Note: the PDK is modified. The flow below ran on ASAP7 with modified .lib files, in which the cells' delays, pin capacitances and power were randomly rescaled. The results are therefore not those of the original ASAP7. The other PDK files (.lef, .gds, wire RC) are unchanged.

[config.mk]
export PLATFORM = asap7
export DESIGN_NAME = sample_mem_ctrl
export DESIGN_NICKNAME = d
export VERILOG_FILES = /design/src/rtl/sample_mem_pkg.sv /design/src/rtl/sample_mem_ctrl.sv
export SDC_FILE = /design/constraint.sdc
export NUM_CORES = 1
export LEC_CHECK = 0
export BUFFER_PORTS_ARGS = -buffer_cell BUFx2_ASAP7_75t_R
export CAP_MARGIN = 0
export CORE_MARGIN = 1
export CORE_UTILIZATION = 49
export CORNER = WC
export DETAILED_ROUTE_END_ITERATION = 8
export GPL_ROUTABILITY_DRIVEN = 0
export MAX_ROUTING_LAYER = M5
export PLACE_DENSITY = 0.72
export RECOVER_POWER = 100
export SLEW_MARGIN = 20
export SYNTH_ARGS = -nofsm -noshare
export SYNTH_HDL_FRONTEND = slang
export SYNTH_SLANG_ARGS = --single-unit
export WC_NLDM_LIB_FILES = /design/modified/asap7sc7p5t_AO_RVT_SS_nldm_211120.lib /design/modified/asap7sc7p5t_INVBUF_RVT_SS_nldm_220122.lib /design/modified/asap7sc7p5t_OA_RVT_SS_nldm_211120.lib /design/modified/asap7sc7p5t_SIMPLE_RVT_SS_nldm_211120.lib /design/modified/asap7sc7p5t_SEQ_RVT_SS_nldm_220123.lib
[constraint.sdc]
# times in ps, capacitances in fF
create_clock -name clk -period 650 [get_ports clk]
set_clock_uncertainty 5 [all_clocks]
set_input_delay 195 -clock clk [delete_from_list [all_inputs] [get_ports clk]]
set_output_delay 195 -clock clk [all_outputs]
set_load 5 [all_outputs]
[src/rtl/sample_mem_pkg.sv]
// rtl/sample_mem_pkg.sv - shared types and constants for the sample memory sequencer
package sample_mem_pkg;

    localparam int MEM_ADDR_W = 16;
    localparam int MEM_DATA_W = 16;
    localparam int MEM_DEPTH  = 65536;

    typedef enum logic [1:0] {
        IDLE   = 2'd0,
        RECORD = 2'd1,
        PLAY   = 2'd2
    } ctrl_state_t;

endpackage

[src/rtl/sample_mem_ctrl.sv]
// rtl/sample_mem_ctrl.sv - record/playback sequencer in front of the 64K x 16 sample bank
module sample_mem_ctrl
    import sample_mem_pkg::*;
#(
    parameter int ADDR_W = MEM_ADDR_W,
    parameter int DATA_W = MEM_DATA_W,
    parameter bit LOOP   = 1'b0
) (
    input  logic              clk,
    input  logic              reset,
    input  logic              rec_start,
    input  logic              play_start,
    input  logic              stop,
    input  logic              sample_valid,
    input  logic [DATA_W-1:0] sample_in,
    input  logic              play_req,
    output logic              play_valid,
    output logic [DATA_W-1:0] play_data,
    output logic              play_done,
    output logic              rec_full,
    output logic [ADDR_W:0]   rec_len,
    output logic              busy,
    output logic              mem_write,
    output logic [ADDR_W-1:0] mem_address,
    output logic [DATA_W-1:0] mem_datain,
    input  logic [DATA_W-1:0] mem_dataout
);

    localparam logic [ADDR_W:0]   LAST_LEN = {1'b0, {ADDR_W{1'b1}}};
    localparam logic [ADDR_W:0]   ONE_LEN  = {{ADDR_W{1'b0}}, 1'b1};
    localparam logic [ADDR_W-1:0] ONE_PTR  = {{(ADDR_W-1){1'b0}}, 1'b1};

    ctrl_state_t state;
    ctrl_state_t state_next;

    // wr_ptr counts issued writes and carries one extra bit so it saturates at
    // the depth instead of wrapping; rec_len counts writes the bank has taken.
    logic [ADDR_W:0]   wr_ptr;
    logic [ADDR_W-1:0] rd_ptr;
    logic              rd_v1;
    logic              rd_v2;
    logic              rd_last;

    logic rec_go;
    logic play_go;
    logic wr_issue;
    logic rd_issue;
    logic rd_end;

    assign rd_end = (({1'b0, rd_ptr} + ONE_LEN) == rec_len);

    // State register
    always_ff @(posedge clk) begin
        if (reset) begin
            state <= IDLE;
        end else begin
            state <= state_next;
        end
    end

    // Next state and per-cycle command decode; stop overrides everything but reset
    always_comb begin
        state_next = state;
        rec_go     = 1'b0;
        play_go    = 1'b0;
        wr_issue   = 1'b0;
        rd_issue   = 1'b0;
        if (stop) begin
            state_next = IDLE;
        end else begin
            unique case (state)
                IDLE: begin
                    if (rec_start) begin
                        rec_go     = 1'b1;
                        state_next = RECORD;
                    end else if (play_start && (rec_len != '0)) begin
                        play_go    = 1'b1;
                        state_next = PLAY;
                    end
                end
                RECORD: begin
                    wr_issue = sample_valid && !wr_ptr[ADDR_W];
                    // The last word lands in the bank on this edge: memory is full.
                    if (mem_write && (rec_len == LAST_LEN)) begin
                        state_next = IDLE;
                    end
                end
                PLAY: begin
                    rd_issue = play_req && !rd_v1 && !rd_v2;
                    if (!LOOP && rd_v2 && rd_last) begin
                        state_next = IDLE;
                    end
                end
                default: state_next = IDLE;
            endcase
        end
    end

    // Pointers, bank interface, read pipeline and registered status outputs
    always_ff @(posedge clk) begin
        if (reset) begin
            wr_ptr      <= '0;
            rd_ptr      <= '0;
            rd_v1       <= 1'b0;
            rd_v2       <= 1'b0;
            rd_last     <= 1'b0;
            rec_len     <= '0;
            rec_full    <= 1'b0;
            busy        <= 1'b0;
            play_valid  <= 1'b0;
            play_data   <= '0;
            play_done   <= 1'b0;
            mem_write   <= 1'b0;
            mem_address <= '0;
            mem_datain  <= '0;
        end else begin
            busy       <= (state_next != IDLE);
            mem_write  <= 1'b0;
            play_valid <= 1'b0;
            play_done  <= 1'b0;

            // A write presented last cycle is taken by the bank on this edge,
            // even if stop arrives now, so it always counts.
            if (mem_write) begin
                rec_len <= rec_len + ONE_LEN;
                if (rec_len == LAST_LEN) begin
                    rec_full <= 1'b1;
                end
            end

            if (rec_go) begin
                wr_ptr   <= '0;
                rec_len  <= '0;
                rec_full <= 1'b0;
            end

            if (play_go) begin
                rd_ptr  <= '0;
                rd_last <= 1'b0;
            end

            if (wr_issue) begin
                mem_write   <= 1'b1;
                mem_address <= wr_ptr[ADDR_W-1:0];
                mem_datain  <= sample_in;
                wr_ptr      <= wr_ptr + ONE_LEN;
            end

            // Two-stage read: address out, bank registers it, then capture data.
            rd_v1 <= rd_issue;
            rd_v2 <= rd_v1;
            if (rd_v2) begin
                play_data  <= mem_dataout;
                play_valid <= 1'b1;
                if (!LOOP && rd_last) begin
                    play_done <= 1'b1;
                    rd_last   <= 1'b0;
                end
            end

            if (rd_issue) begin
                mem_address <= rd_ptr;
                if (rd_end) begin
                    if (LOOP) begin
                        rd_ptr <= '0;
                    end else begin
                        rd_last <= 1'b1;
                    end
                end else begin
                    rd_ptr <= rd_ptr + ONE_PTR;
                end
            end

            // Abort discards any read in flight, including one completing now.
            if (stop) begin
                rd_v1      <= 1'b0;
                rd_v2      <= 1'b0;
                rd_last    <= 1'b0;
                play_valid <= 1'b0;
                play_done  <= 1'b0;
            end
        end
    end

endmodule

[asap7_excerpts/config.mk]
# From asap7/config.mk (excerpt)
# The design's config.mk overrides what is set with ?=.
export DONT_USE_CELLS          = *x1p*_ASAP7* *xp*_ASAP7*
export DONT_USE_CELLS          += SDF* ICG*
export PLACE_DENSITY ?= 0.60
export MIN_ROUTING_LAYER       ?= M2
export MIN_CLK_ROUTING_LAYER   ?= M4
export MAX_ROUTING_LAYER       ?= M7
[asap7_excerpts/tech.lef]
# From asap7/lef/asap7_tech_1x_201209.lef (excerpt)
LAYER M2
  TYPE ROUTING ;
  DIRECTION HORIZONTAL ;
  WIDTH 0.018 ;
  PITCH 0.045 0.036 ;
END M2
LAYER M3
  TYPE ROUTING ;
  DIRECTION VERTICAL ;
  PITCH 0.036 ;
  WIDTH 0.018 ;
END M3
LAYER M4
  TYPE ROUTING ;
  DIRECTION HORIZONTAL ;
  PITCH 0.048 ;
  WIDTH 0.024 ;
END M4
LAYER M5
  TYPE ROUTING ;
  DIRECTION VERTICAL ;
  PITCH 0.048 ;
  WIDTH 0.024 ;
END M5
LAYER M6
  TYPE ROUTING ;
  DIRECTION HORIZONTAL ;
  PITCH 0.064 ;
  WIDTH 0.032 ;
END M6
LAYER M7
  TYPE ROUTING ;
  DIRECTION VERTICAL ;
  PITCH 0.064 ;
  WIDTH 0.032 ;
  TYPE ROUTING ;
  DIRECTION VERTICAL ;
END M7
# From asap7/lef/asap7sc7p5t_28_R_1x_220121a.lef (excerpt)
SITE asap7sc7p5t
  CLASS CORE ;
  SIZE 0.054 BY 0.270 ;
END asap7sc7p5t
[asap7_excerpts/setRC.tcl]
# From asap7/setRC.tcl (excerpt)
# kohm/um and fF/um, for estimates until the routed wires are extracted.
set_layer_rc -layer M2 -resistance 4.62311E-02 -capacitance 1.84542E-01
set_layer_rc -layer M3 -resistance 3.63251E-02 -capacitance 1.53955E-01
set_layer_rc -layer M4 -resistance 2.03083E-02 -capacitance 1.89434E-01
set_layer_rc -layer M5 -resistance 1.93005E-02 -capacitance 1.71593E-01
set_layer_rc -layer M6 -resistance 1.18619E-02 -capacitance 1.76146E-01
set_layer_rc -layer M7 -resistance 1.25311E-02 -capacitance 1.47030E-01
set_wire_rc -signal -resistance 3.23151E-02 -capacitance 1.73323E-01
set_wire_rc -clock -resistance 5.13971E-02 -capacitance 1.44549E-01
[asap7_excerpts/modified/cells.lib]
/* modified .lib: these are not the original PDK's values */
/* An excerpt, not the whole library; the values are the modified ones that the flow read. Cells:
   for some kinds of gate, the type with the most total area after synthesis of the first run. Some
   cells of the worst setup path after synthesis of the first run are included. Some of that path's
   arcs have their delay table, with only the index points near the path's slews and loads. Where
   several tables fit an arc's edges, the slowest sets its delay; tables that set no delay on this
   path are left out. The other tables are samples, cut to their first index points. Units and
   nominal conditions, the same in each file, are given once. Everything else is left out. */
/* /design/modified/asap7sc7p5t_AO_RVT_SS_nldm_211120.lib (modified) */
library (asap7sc7p5t_AO_RVT_SS_nldm_211120) {
  delay_model : table_lookup;
  capacitive_load_unit (1,ff);
  leakage_power_unit : "1pW";
  time_unit : "1ps";
  voltage_unit : "1V";
  input_threshold_pct_fall : 50;
  input_threshold_pct_rise : 50;
  nom_voltage : 0.63;
  output_threshold_pct_fall : 50;
  output_threshold_pct_rise : 50;
  slew_lower_threshold_pct_fall : 10;
  slew_lower_threshold_pct_rise : 10;
  slew_upper_threshold_pct_fall : 90;
  slew_upper_threshold_pct_rise : 90;
  lu_table_template (delay_template_7x7_x1) {
    variable_1 : input_net_transition;
    variable_2 : total_output_net_capacitance;
  }
  cell (AOI21x1_ASAP7_75t_R) {
    area : 0.11664;
    leakage_power () {
      value : 2676.98;
    }
    pin (Y) {
      direction : output;
      function : "(!A1 * !B) + (!A2 * !B)";
      max_capacitance : 23.04;
      timing () {
        related_pin : "A1";
        timing_sense : negative_unate;
        timing_type : combinational;
        cell_rise (delay_template_7x7_x1) {
          index_1 ("5, 10");
          index_2 ("0.36, 0.72");
          values ( \
            "10.1174, 12.1823", \
            "11.1161, 13.196" \
          );
        }
      }
    }
    pin (A1) {
      direction : input;
      capacitance : 0.947094;
    }
    pin (A2) {
      direction : input;
      capacitance : 0.814524;
    }
    pin (B) {
      direction : input;
      capacitance : 0.981042;
    }
  }
}
/* /design/modified/asap7sc7p5t_INVBUF_RVT_SS_nldm_220122.lib (modified) */
library (asap7sc7p5t_INVBUF_RVT_SS_nldm_211120) {
  lu_table_template (delay_template_7x7_x1) {
    variable_1 : input_net_transition;
    variable_2 : total_output_net_capacitance;
  }
  power_lut_template (power_template_7x7_x1) {
    variable_1 : input_transition_time;
    variable_2 : total_output_net_capacitance;
  }
  cell (BUFx2_ASAP7_75t_R) {
    area : 0.0729;
    leakage_power () {
      value : 2112.21;
    }
    pin (Y) {
      direction : output;
      function : "A";
      max_capacitance : 92.16;
      internal_power () {
        related_pin : "A";
        rise_power (power_template_7x7_x1) {
          index_1 ("5, 10, 20");
          index_2 ("1.44, 2.88, 5.76");
          values ( \
            "0.121871, 0.127422, 0.131766", \
            "0.120186, 0.125551, 0.129942", \
            "0.11648, 0.121026, 0.125661" \
          );
        }
      }
    }
    pin (A) {
      direction : input;
      capacitance : 0.42546;
    }
  }
  cell (BUFx3_ASAP7_75t_R) {
    area : 0.08748;
    pin (Y) {
      direction : output;
      function : "A";
      max_capacitance : 92.16;
      timing () {
        related_pin : "A";
        timing_sense : positive_unate;
        timing_type : combinational;
        cell_fall (delay_template_7x7_x1) {
          index_1 ("10, 20, 40, 80");
          index_2 ("2.88, 5.76");
          values ( \
            "25.0475, 29.7854", \
            "28.1201, 32.8695", \
            "33.9388, 38.7061", \
            "43.1093, 48.0854" \
          );
        }
      }
    }
    pin (A) {
      direction : input;
      capacitance : 0.493674;
    }
  }
  cell (INVx1_ASAP7_75t_R) {
    area : 0.04374;
    leakage_power () {
      value : 657.657;
    }
    pin (Y) {
      direction : output;
      function : "!A";
      max_capacitance : 46.08;
      timing () {
        related_pin : "A";
        timing_sense : negative_unate;
        timing_type : combinational;
        cell_rise (delay_template_7x7_x1) {
          index_1 ("5, 10, 20");
          index_2 ("0.72, 1.44, 2.88");
          values ( \
            "9.24051, 13.5997, 22.2072", \
            "10.8861, 15.2753, 23.8927", \
            "14.1453, 18.6268, 27.2635" \
          );
        }
      }
      internal_power () {
        related_pin : "A";
        rise_power (power_template_7x7_x1) {
          index_1 ("5, 10, 20");
          index_2 ("0.72, 1.44");
          values ( \
            "0.0632797, 0.0642566", \
            "0.0614708, 0.0628632", \
            "0.0593981, 0.0603608" \
          );
        }
      }
    }
    pin (A) {
      direction : input;
      capacitance : 0.659793;
    }
  }
}
/* /design/modified/asap7sc7p5t_OA_RVT_SS_nldm_211120.lib (modified) */
library (asap7sc7p5t_OA_RVT_SS_nldm_211120) {
  lu_table_template (delay_template_7x7_x1) {
    variable_1 : input_net_transition;
    variable_2 : total_output_net_capacitance;
  }
  cell (OA211x2_ASAP7_75t_R) {
    area : 0.11664;
    leakage_power () {
      value : 3681.34;
    }
    pin (Y) {
      direction : output;
      function : "(A1 * B * C) + (A2 * B * C)";
      max_capacitance : 92.16;
      timing () {
        related_pin : "C";
        timing_sense : positive_unate;
        timing_type : combinational;
        when : "(A1 * A2 * B)";
        cell_fall (delay_template_7x7_x1) {
          index_1 ("10, 20");
          index_2 ("1.44, 2.88");
          values ( \
            "46.0803, 51.1684", \
            "48.8072, 53.9038" \
          );
        }
      }
    }
    pin (A1) {
      direction : input;
      capacitance : 0.443468;
    }
    pin (A2) {
      direction : input;
      capacitance : 0.471775;
    }
    pin (B) {
      direction : input;
      capacitance : 0.357643;
    }
    pin (C) {
      direction : input;
      capacitance : 0.367653;
    }
  }
}
/* /design/modified/asap7sc7p5t_SIMPLE_RVT_SS_nldm_211120.lib (modified) */
library (asap7sc7p5t_SIMPLE_RVT_SS_nldm_211120) {
  lu_table_template (delay_template_7x7_x1) {
    variable_1 : input_net_transition;
    variable_2 : total_output_net_capacitance;
  }
  cell (AND3x1_ASAP7_75t_R) {
    area : 0.08748;
    leakage_power () {
      value : 2201.39;
    }
    pin (Y) {
      direction : output;
      function : "(A * B * C)";
      max_capacitance : 46.08;
    }
    pin (A) {
      direction : input;
      capacitance : 0.619995;
    }
    pin (B) {
      direction : input;
      capacitance : 0.57758;
    }
    pin (C) {
      direction : input;
      capacitance : 0.576688;
    }
  }
  cell (AND4x1_ASAP7_75t_R) {
    area : 0.10206;
    pin (Y) {
      direction : output;
      function : "(A * B * C * D)";
      max_capacitance : 46.08;
      timing () {
        related_pin : "B";
        timing_sense : positive_unate;
        timing_type : combinational;
        cell_fall (delay_template_7x7_x1) {
          index_1 ("5, 10, 20");
          index_2 ("2.88, 5.76, 11.52");
          values ( \
            "23.714, 33.8599, 53.9661", \
            "25.0322, 35.1882, 55.2954", \
            "27.6823, 37.8442, 57.9515" \
          );
        }
      }
    }
    pin (A) {
      direction : input;
      capacitance : 0.624959;
    }
    pin (B) {
      direction : input;
      capacitance : 0.577363;
    }
    pin (C) {
      direction : input;
      capacitance : 0.573259;
    }
    pin (D) {
      direction : input;
      capacitance : 0.594924;
    }
  }
  cell (NAND2x1_ASAP7_75t_R) {
    area : 0.08748;
    leakage_power () {
      value : 958.706;
    }
    pin (Y) {
      direction : output;
      function : "(!A) + (!B)";
      max_capacitance : 46.08;
      timing () {
        related_pin : "A";
        timing_sense : negative_unate;
        timing_type : combinational;
        cell_rise (delay_template_7x7_x1) {
          index_1 ("5, 10, 20");
          index_2 ("0.72, 1.44, 2.88");
          values ( \
            "15.5491, 20.4795, 30.1325", \
            "17.257, 22.2298, 31.9229", \
            "20.9319, 25.8744, 35.5679" \
          );
        }
      }
    }
    pin (A) {
      direction : input;
      capacitance : 0.850907;
    }
    pin (B) {
      direction : input;
      capacitance : 0.850488;
    }
  }
  cell (NOR2x1_ASAP7_75t_R) {
    area : 0.08748;
    leakage_power () {
      value : 1744.76;
    }
    pin (Y) {
      direction : output;
      function : "(!A * !B)";
      max_capacitance : 46.08;
      timing () {
        related_pin : "A";
        timing_sense : negative_unate;
        timing_type : combinational;
        cell_rise (delay_template_7x7_x1) {
          index_1 ("5, 10");
          index_2 ("0.72, 1.44, 2.88");
          values ( \
            "10.598, 14.132, 21.1231", \
            "11.8384, 15.3987, 22.4184" \
          );
        }
      }
    }
    pin (A) {
      direction : input;
      capacitance : 0.959009;
    }
    pin (B) {
      direction : input;
      capacitance : 0.974767;
    }
  }
  cell (OR2x2_ASAP7_75t_R) {
    area : 0.08748;
    pin (Y) {
      direction : output;
      function : "(A) + (B)";
      max_capacitance : 92.16;
      timing () {
        related_pin : "B";
        timing_sense : positive_unate;
        timing_type : combinational;
        cell_fall (delay_template_7x7_x1) {
          index_1 ("20, 40, 80");
          index_2 ("1.44, 2.88");
          values ( \
            "32.1998, 36.5442", \
            "37.38, 41.6902", \
            "45.5931, 50.0961" \
          );
        }
      }
    }
    pin (A) {
      direction : input;
      capacitance : 0.430461;
    }
    pin (B) {
      direction : input;
      capacitance : 0.443007;
    }
  }
  cell (OR3x1_ASAP7_75t_R) {
    area : 0.08748;
    leakage_power () {
      value : 1946.82;
    }
    pin (Y) {
      direction : output;
      function : "(A) + (B) + (C)";
      max_capacitance : 46.08;
    }
    pin (A) {
      direction : input;
      capacitance : 0.499753;
    }
    pin (B) {
      direction : input;
      capacitance : 0.464922;
    }
    pin (C) {
      direction : input;
      capacitance : 0.465396;
    }
  }
  cell (XNOR2x1_ASAP7_75t_R) {
    area : 0.17496;
    pin (Y) {
      direction : output;
      function : "(A * B) + (!A * !B)";
      max_capacitance : 46.08;
      timing () {
        related_pin : "A";
        timing_sense : positive_unate;
        timing_type : combinational;
        when : "B";
        cell_fall (delay_template_7x7_x1) {
          index_1 ("10, 20");
          index_2 ("0.72, 1.44");
          values ( \
            "19.7087, 22.101", \
            "22.0417, 24.4782" \
          );
        }
      }
    }
    pin (A) {
      direction : input;
      capacitance : 1.40703;
    }
    pin (B) {
      direction : input;
      capacitance : 1.41594;
    }
  }
  cell (XNOR2x2_ASAP7_75t_R) {
    area : 0.16038;
    leakage_power () {
      value : 5411.93;
    }
    pin (Y) {
      direction : output;
      function : "(A * B) + (!A * !B)";
      max_capacitance : 92.16;
    }
    pin (A) {
      direction : input;
      capacitance : 0.911213;
    }
    pin (B) {
      direction : input;
      capacitance : 0.867379;
    }
  }
}
/* /design/modified/asap7sc7p5t_SEQ_RVT_SS_nldm_220123.lib (modified) */
library (asap7sc7p5t_SEQ_RVT_SS_nldm_220123) {
  lu_table_template (delay_template_7x7) {
    variable_1 : input_net_transition;
    variable_2 : total_output_net_capacitance;
  }
  power_lut_template (passive_power_template_7x1) {
    variable_1 : input_transition_time;
  }
  cell (DFFHQNx1_ASAP7_75t_R) {
    area : 0.2916;
    leakage_power () {
      value : 4187.16;
    }
    pin (QN) {
      direction : output;
      function : "IQN";
      max_capacitance : 46.08;
      timing () {
        related_pin : "CLK";
        timing_sense : non_unate;
        timing_type : rising_edge;
        cell_fall (delay_template_7x7) {
          index_1 ("5, 10");
          index_2 ("0.72, 1.44, 2.88");
          values ( \
            "55.8441, 62.5737, 73.1668", \
            "57.3125, 64.0387, 74.6424" \
          );
        }
      }
    }
    pin (CLK) {
      direction : input;
      capacitance : 0.460037;
      internal_power () {
        when : "(!D * !QN)";
        fall_power (passive_power_template_7x1) {
          index_1 ("5, 10");
          values ( \
            "0.455815, 0.453691" \
          );
        }
      }
    }
    pin (D) {
      direction : input;
      capacitance : 0.540468;
    }
    ff (IQN,IQNN) {
      clocked_on : "CLK";
      next_state : "!D";
    }
  }
}
# results with the modified .lib
=== Use of the excerpt's cells after synthesis of the first run ===
{| class="wikitable"
|+ Instances and area
! cell !! count !! area of all instances (µm²)
|-
| DFFHQNx1 || 108 || 31.493
|-
| BUFx2 || 79 || 5.759
|-
| INVx1 || 108 || 4.724
|-
| OA211x2 || 40 || 4.666
|-
| NAND2x1 || 49 || 4.287
|-
| OR3x1 || 40 || 3.499
|-
| OR2x2 || 39 || 3.412
|-
| XNOR2x2 || 19 || 3.047
|-
| NOR2x1 || 32 || 2.799
|-
| AOI21x1 || 21 || 2.449
|-
| AND3x1 || 24 || 2.100
|-
| AND4x1 || 7 || 0.714
|-
| BUFx3 || 2 || 0.175
|-
| XNOR2x1 || 1 || 0.175
|-
| types not in the excerpt (19) || 146 || 16.198
|-
| total || 715 || 85.497
|}

=== Cell delays on the worst setup path before layout of the first run ===
No wires, ideal clock.

* Path type: reg-to-reg
* Launch clock arrival: 0.0 ps

{| class="wikitable"
|+ Arc by arc
! cell !! arc !! edges !! input transition (ps) !! output load (fF) !! cell delay (ps) !! output arrival (ps)
|-
| DFFHQNx1 || CLK -> QN || rise -> fall || 0.0 || 0.49 || 52.3 || 52.3
|-
| BUFx3 || A -> Y || fall -> fall || 22.4 || 3.83 || 30.4 || 82.6
|-
| OR5x1 || E -> Y || fall -> fall || 17.1 || 0.43 || 58.3 || 141.0
|-
| BUFx2 || A -> Y || fall -> fall || 19.1 || 3.75 || 33.3 || 174.3
|-
| OR4x1 || C -> Y || fall -> fall || 21.8 || 4.20 || 68.9 || 243.2
|-
| OR2x2 || B -> Y || fall -> fall || 46.9 || 2.43 || 41.8 || 285.0
|-
| XNOR2x1 || A -> Y || fall -> fall || 19.1 || 0.36 || 20.6 || 305.6
|-
| OA211x2 || C -> Y || fall -> fall || 10.3 || 0.57 || 43.1 || 348.7
|-
| AND4x1 || B -> Y || fall -> fall || 16.2 || 3.58 || 29.2 || 377.9
|-
| BUFx2 || A -> Y || fall -> fall || 29.0 || 4.74 || 38.5 || 416.4
|-
| OR5x1 || D -> Y || fall -> fall || 25.9 || 1.14 || 64.5 || 480.9
|-
| OAI21x1 || B -> Y || fall -> rise || 25.7 || 0.54 || 10.9 || 491.9
|}

* Arrival: 491.9 ps
* Required time: 620.8 ps
* Slack: 128.9 ps

# results with the modified .lib
==> results of run 1 <==
==> state kept, by name (all words and copies together), names as in the netlist <==
signal	cells
play_done	1
rec_full	1
mem_datain	16
state	2
play_valid	1
rd_last	1
rd_v2	1
play_data	16
rd_v1	1
busy	1
mem_write	1
rec_len	17
wr_ptr	17
rd_ptr	16
mem_address	16
==> stage by stage <==
| stage | total power [mW] | instances | instance area, um^2 | util, % |
|---|---|---|---|---|
| floorplan | 0.176 | 715 | 85.5 | - |
| global placement | 0.179 | 851 | 91.5 | 53.6 |
| detailed placement | 0.180 | 851 | 91.5 | 53.6 |
| CTS | 0.262 | 867 | 93.4 | 54.7 |
| global route | 0.267 | 867 | 93.2 | 54.6 |
| finish | 0.261 | 867 | 93.2 | 54.6 |
==> layout make-up <==
type	count	area (um^2)
fillers	898	77.5
multi-input cells	417	43.2
flip-flops and latches	108	31.5
repair buffers	122	9.03
inverters	108	4.72
well taps	96	2.80
clock buffers	12	1.60
clock inverters	4	0.350
==> power by group <==
part / switching (mW) / internal [mW]
clock network: 0.0535 / 0.0347
logic: 0.00872 / 0.00545
registers: 0.000370 / 0.156
total: 0.0625 / 0.196
==> layout by cell type (no fill, tap or decap), drive strengths merged, types with 4 or more instances in the layout <==
master  synthesis  final
AND2            9      9
AND3           24     24
AND4            8      8
AND5            4      4
AO21           21     21
AO32           12     12
AOI21          21     21
AOI211          5      5
BUF            82    134
DFFHQN        108    108
INV           108    112
NAND2          49     49
NOR2           32     32
OA21           30     30
OA211          40     40
OAI21          16     16
OR2            39     39
OR3            40     40
OR4            26     26
OR5             8      8
XNOR2          20     20
==> routing by layer <==
| layer | wire length, um | track usage, % | share of wire [%] | vias to the layer above |
|---|---|---|---|---|
| M1 | - | - | - | 2463 |
| M4 | 152 | 2.39 | 8.9 | 48 |
| M7 | 0 | - | 0 | - |
| M2 | 692 | 21.0 | 40 | 3301 |
| M3 | 826 | 17.6 | 48 | 299 |
| M6 | 0 | - | 0 | 0 |
| M5 | 44 | 2.39 | 2.6 | 0 |
==> path summary, 6_finish.rpt <==
path                                to  slack [ps]  cells after the start
setup / recovery  rd_ptr[0]$_SDFF_PP0_          44                      9
hold / removal        rd_v2$_SDFF_PP0_          58                      1
setup reg to reg  rd_ptr[0]$_SDFF_PP0_          44                      9
hold reg to reg       rd_v2$_SDFF_PP0_          58                      1
==> cell families after synthesis <==
family / count (synthesis) / share of synthesized area, %
DFF: 108 / 36.8
buffers and inverters: 190 / 12.6
AOI/OAI and AO/OA: 153 / 20.4
and+or+nand+nor: 243 / 26.2
xor gates and xnor gates: 21 / 3.96
==> worst max-delay path, cell delays in order (launching register included) <==
cell,delay (ps)
DFFHQNx1,92
OR5x1,89
OR4x1,77
OR2x2,45
XNOR2x1,21
OA211x2,43
AND4x1,40
BUFx2,62
NOR2x1,62
AO22x1,45
==> qor.csv, run 1 <==
metric;value;unit
htree depth;3;
drt wl/cell;1.98;um
Num CTS Buffers;9;
core area;171;um^2
top_reg_cell synth;DFFHQNx1;
vias in the first global route;5594;
Yosys warnings;1;
CTS tree;built;
syn_nets;754;
DP Worst Slack;81.7;ps
top cells by area, synth;DFFHQNx1 (37%), BUFx2 (6.7%), INVx1 (5.5%);
Routed WL;1.72;mm
Max-slew headroom;30.7;%
largest net degree at the start of global routing;46;
Detailed Place HPWL;1.26;mm
clock root buffer;BUFx4;
setup_tns;0;ps
Clock transition at path regs;42;ps
Hold Path Origin;rd_v1$_SDFF_PP0_;
Port Buffers;108;
Cell Area, Synth;85.5;um^2
status;finished, final reports clean;
PD cells;2800;nW/um^2
worst-path fanout max;15;
fin nets;805;
Final Cycle Share;93.2;%
synthesized area per cell;0.120;um^2
Seq/Total Area, Yosys;36.8;%
final slew viol count;0;
1st-iter DRT viols;181;
setup bufs post-CTS;0;
synth cell count leaders;DFFHQNx1 (108), INVx1 (108), BUFx2 (79);
antenna cells;0;
top cell type's share of synthesized area;36.8;%
drc violations;0;
drt first pass iters;4;
P_leak;1810;nW
antenna-violating nets left;0;
Die H;15.2;um
Layout area overhead;9.06;%
chip width;15.2;um
Distinct cells, synth;33;
Row Count;48;
clock latency on the worst-skew pair;81;ps
global route total overflow;0;
fraction of layout cells with a size suffix above 1;36.1;%
GR Util All Layers;11.6;%
global-route wire length before repair;2.70;mm
Max Freq;1.65;GHz
min cycle time layout;606;ps
Die ar.;231;um^2
max cap viols;0;
final setup margin;44.3;ps
CTS Hold Buffers Added;0;
Slew @ Worst Pin;222;ps
worst vdd ir;0.00101;V
Worst Hold Class;register to register;
RSZ-0062 raised after global routing;no;
Critical Path End Type;register;
# resized after CTS;0;
crit path from;rd_ptr[4]$_SDFF_PP0_;
asr flop ratio synth;0;%
worst path required time;708;ps
critical path class;register to register;
Vias/cell;7.05;
nature of the critical path startpoint;register;
initial core utilization;50.1;%
reg2reg start;rd_ptr[4]$_SDFF_PP0_;
Fin. Hold Viols;0;
Cells after Synth;715;
register bit total from synthesis;108;
Setup Viol. Count Final;0;
clock sinks;108;
Hold Slack;57.8;ps
cell accounting for the most synthesized area;DFFHQNx1;
I/O Pins;109;
vias;6111;
buffer depth of the longest clock path;2;
crit path DAT;664;ps
Power figures use the tool's default switching activity.
==> inputs of run 2 (changes only) <==
- ABC_CLOCK_PERIOD_IN_PS: default -> 650
- MAX_ROUTING_LAYER: M5 -> default
# results with the modified .lib
==> run 2 against run 1 <==
  * Combinational power hardly changed
  * Global-route usage decreased by 2.7 points
  * Total power rose by 3.3%
  * Die area unchanged
  * Hold slack got worse by 1.1 ps
  * Final cell count stayed put
  * Design area rose by 0.30%
  * Worst setup slack better by 0.084 ps
  * Register-to-register slack is essentially flat
  * Non-clock buffer count unchanged
  * Critical path type unchanged
==> qor.csv, run 2 (synthesis gave the netlist of run 1 again) <==
metric;value;unit
min cycle time layout;606;ps
M2 wire length;681;um
reg2reg start;rd_ptr[2]$_SDFF_PP0_;
drc violations;0;
final instance area;93.5;um^2
Layout area overhead;9.38;%
antenna cells;0;
Worst Hold Class;register to register;
crit path DAT;664;ps
Num CTS Buffers;9;
drt wl/cell;1.99;um
antenna-violating nets left;0;
hold path cells;1;
worst path required time;708;ps
global-route wire length before repair;2.70;mm
nature of the critical path startpoint;register;
Row Count;48;
wire length on M4;169;um
max cap viols;0;
Worst R2R Setup Slack;44;ps
slowest cell on the critical path;DFFHQNx1;
chip width;15.2;um
fillers;926;
Largest stage delay, worst path;93;ps
Vias/cell;7.07;
Slew @ Worst Pin;213;ps
PD cells;2880;nW/um^2
critical path class;register to register;
htree depth;3;
commonest non-fill, non-tap cell in the layout;BUFx2;
P_leak;1810;nW
buffer depth of the longest clock path;2;
DP Worst Slack;82.1;ps
CTS Hold Buffers Added;0;
# resized after CTS;0;
GR Util All Layers;8.95;%
CTS tree;built;
final setup margin;44.4;ps
global route total overflow;0;
Post-DP Area;91.5;um^2
clock latency on the worst-skew pair;82;ps
Clock transition at path regs;41;ps
Final Cycle Share;93.2;%
Routed WL;1.73;mm
R2R depth;9;
FF-to-FF End;rd_ptr[0]$_SDFF_PP0_;
initial core utilization;50.1;%
Hold Path Origin;rd_v1$_SDFF_PP0_;
Setup Viol. Count Final;0;
largest net degree at the start of global routing;46;
clock sinks;108;
setup_tns;0;ps
worst vdd ir;0.00144;V
Port Buffers;108;
worst-path fanout max;15;
I/O Pins;109;
Hold Path End;rd_v2$_SDFF_PP0_;
vias;6128;
RSZ-0062 raised after global routing;no;
Critical Path End Type;register;
CP Cell Sequence;OR5x1, OR4x1, OR2x2, XNOR2x1, OA211x2, AND4x1, BUFx2, NOR2x1, AO22x1;
Fin. Hold Viols;0;
Largest regs;rec_len (17), wr_ptr (17);
fin nets;805;
status;finished, final reports clean;
Detailed Place HPWL;1.27;mm
M3 WL;824;um
fraction of layout cells with a size suffix above 1;36.1;%
drt first pass iters;4;
vias in the first global route;5649;
final slew viol count;0;
Max Freq;1.65;GHz
1st-iter DRT viols;196;
Max-slew headroom;33.6;%
setup bufs post-CTS;0;
commonest non-fill, non-tap cells in the layout;BUFx2 (113), INVx1 (108), DFFHQNx1 (108);
clock root buffer;BUFx4;
Die ar.;231;um^2
Die H;15.2;um
core area;171;um^2
## run 2: changes by cell type in the layout (fill, tap and decap cells not counted)
cell	previous run	this run
BUFx24	1	2
INVx5	0	2
INVx4	4	2
INVx2	0	1
BUFx6f	1	0
BUFx4	10	9
## run 2: how the worst max path moves through the flow
stage / end / startpoint / slack (ps)
2_1_floorplan: rd_ptr[2]$_SDFF_PP0_ / rd_ptr[4]$_SDFF_PP0_ / 129
3_3_place_gp: rd_ptr[0]$_SDFF_PP0_ / rd_ptr[4]$_SDFF_PP0_ / 90
3_5_place_dp: rd_ptr[0]$_SDFF_PP0_ / rd_ptr[3]$_SDFF_PP0_ / 82
4_1_cts: rd_ptr[0]$_SDFF_PP0_ / rd_ptr[2]$_SDFF_PP0_ / 76
5_1_grt: rd_ptr[0]$_SDFF_PP0_ / rd_ptr[2]$_SDFF_PP0_ / 30
6_report: rd_ptr[0]$_SDFF_PP0_ / rd_ptr[2]$_SDFF_PP0_ / 44
## run 2: metal layers
layer	track usage, %	share of wire [%]	vias up
M3	17.9	48	337
M7	0	0	-
M5	2.79	3.0	0
M4	2.35	9.8	53
M1	-	-	2464
M6	0	0	0
M2	20.6	39	3274
## run 2: critical path: cells and delay by family, from the launching register on
family | cells | cell delay [ps]
buffers and inverters | 1 | 61
and+or+nand+nor | 5 | 312
xor gates and xnor gates | 1 | 21
DFF | 1 | 93
AOI/OAI and AO/OA | 2 | 90
## run 2: power breakdown
group	switching (mW)	internal, mW
clock network	0.0554	0.0412
logic	0.00876	0.00542
registers	0.000366	0.156
total	0.0645	0.203
## run 2: final cells by class
cell class              count  area (um^2)  share of cell area, %
flip-flops and latches    108         31.5                   33.7
inverters                 108         4.72                   5.05
repair buffers            122         9.03                   9.65
clock buffers              11         1.79                   1.92
multi-input cells         417         43.2                   46.2
clock inverters             5        0.437                  0.468
well taps                  96         2.80                   2.99
## run 2: through the flow
stage | instances | power, mW | hold slack [ps] | util [%]
after floorplan | 715 | 0.176 | 54.7 | -
after global placement | 851 | 0.179 | 56.1 | 53.6
after detailed placement | 851 | 0.180 | 57.7 | 53.6
after CTS | 867 | 0.270 | 57.6 | 54.9
after global routing | 867 | 0.275 | 58.2 | 54.8
final | 867 | 0.269 | 56.7 | 54.8
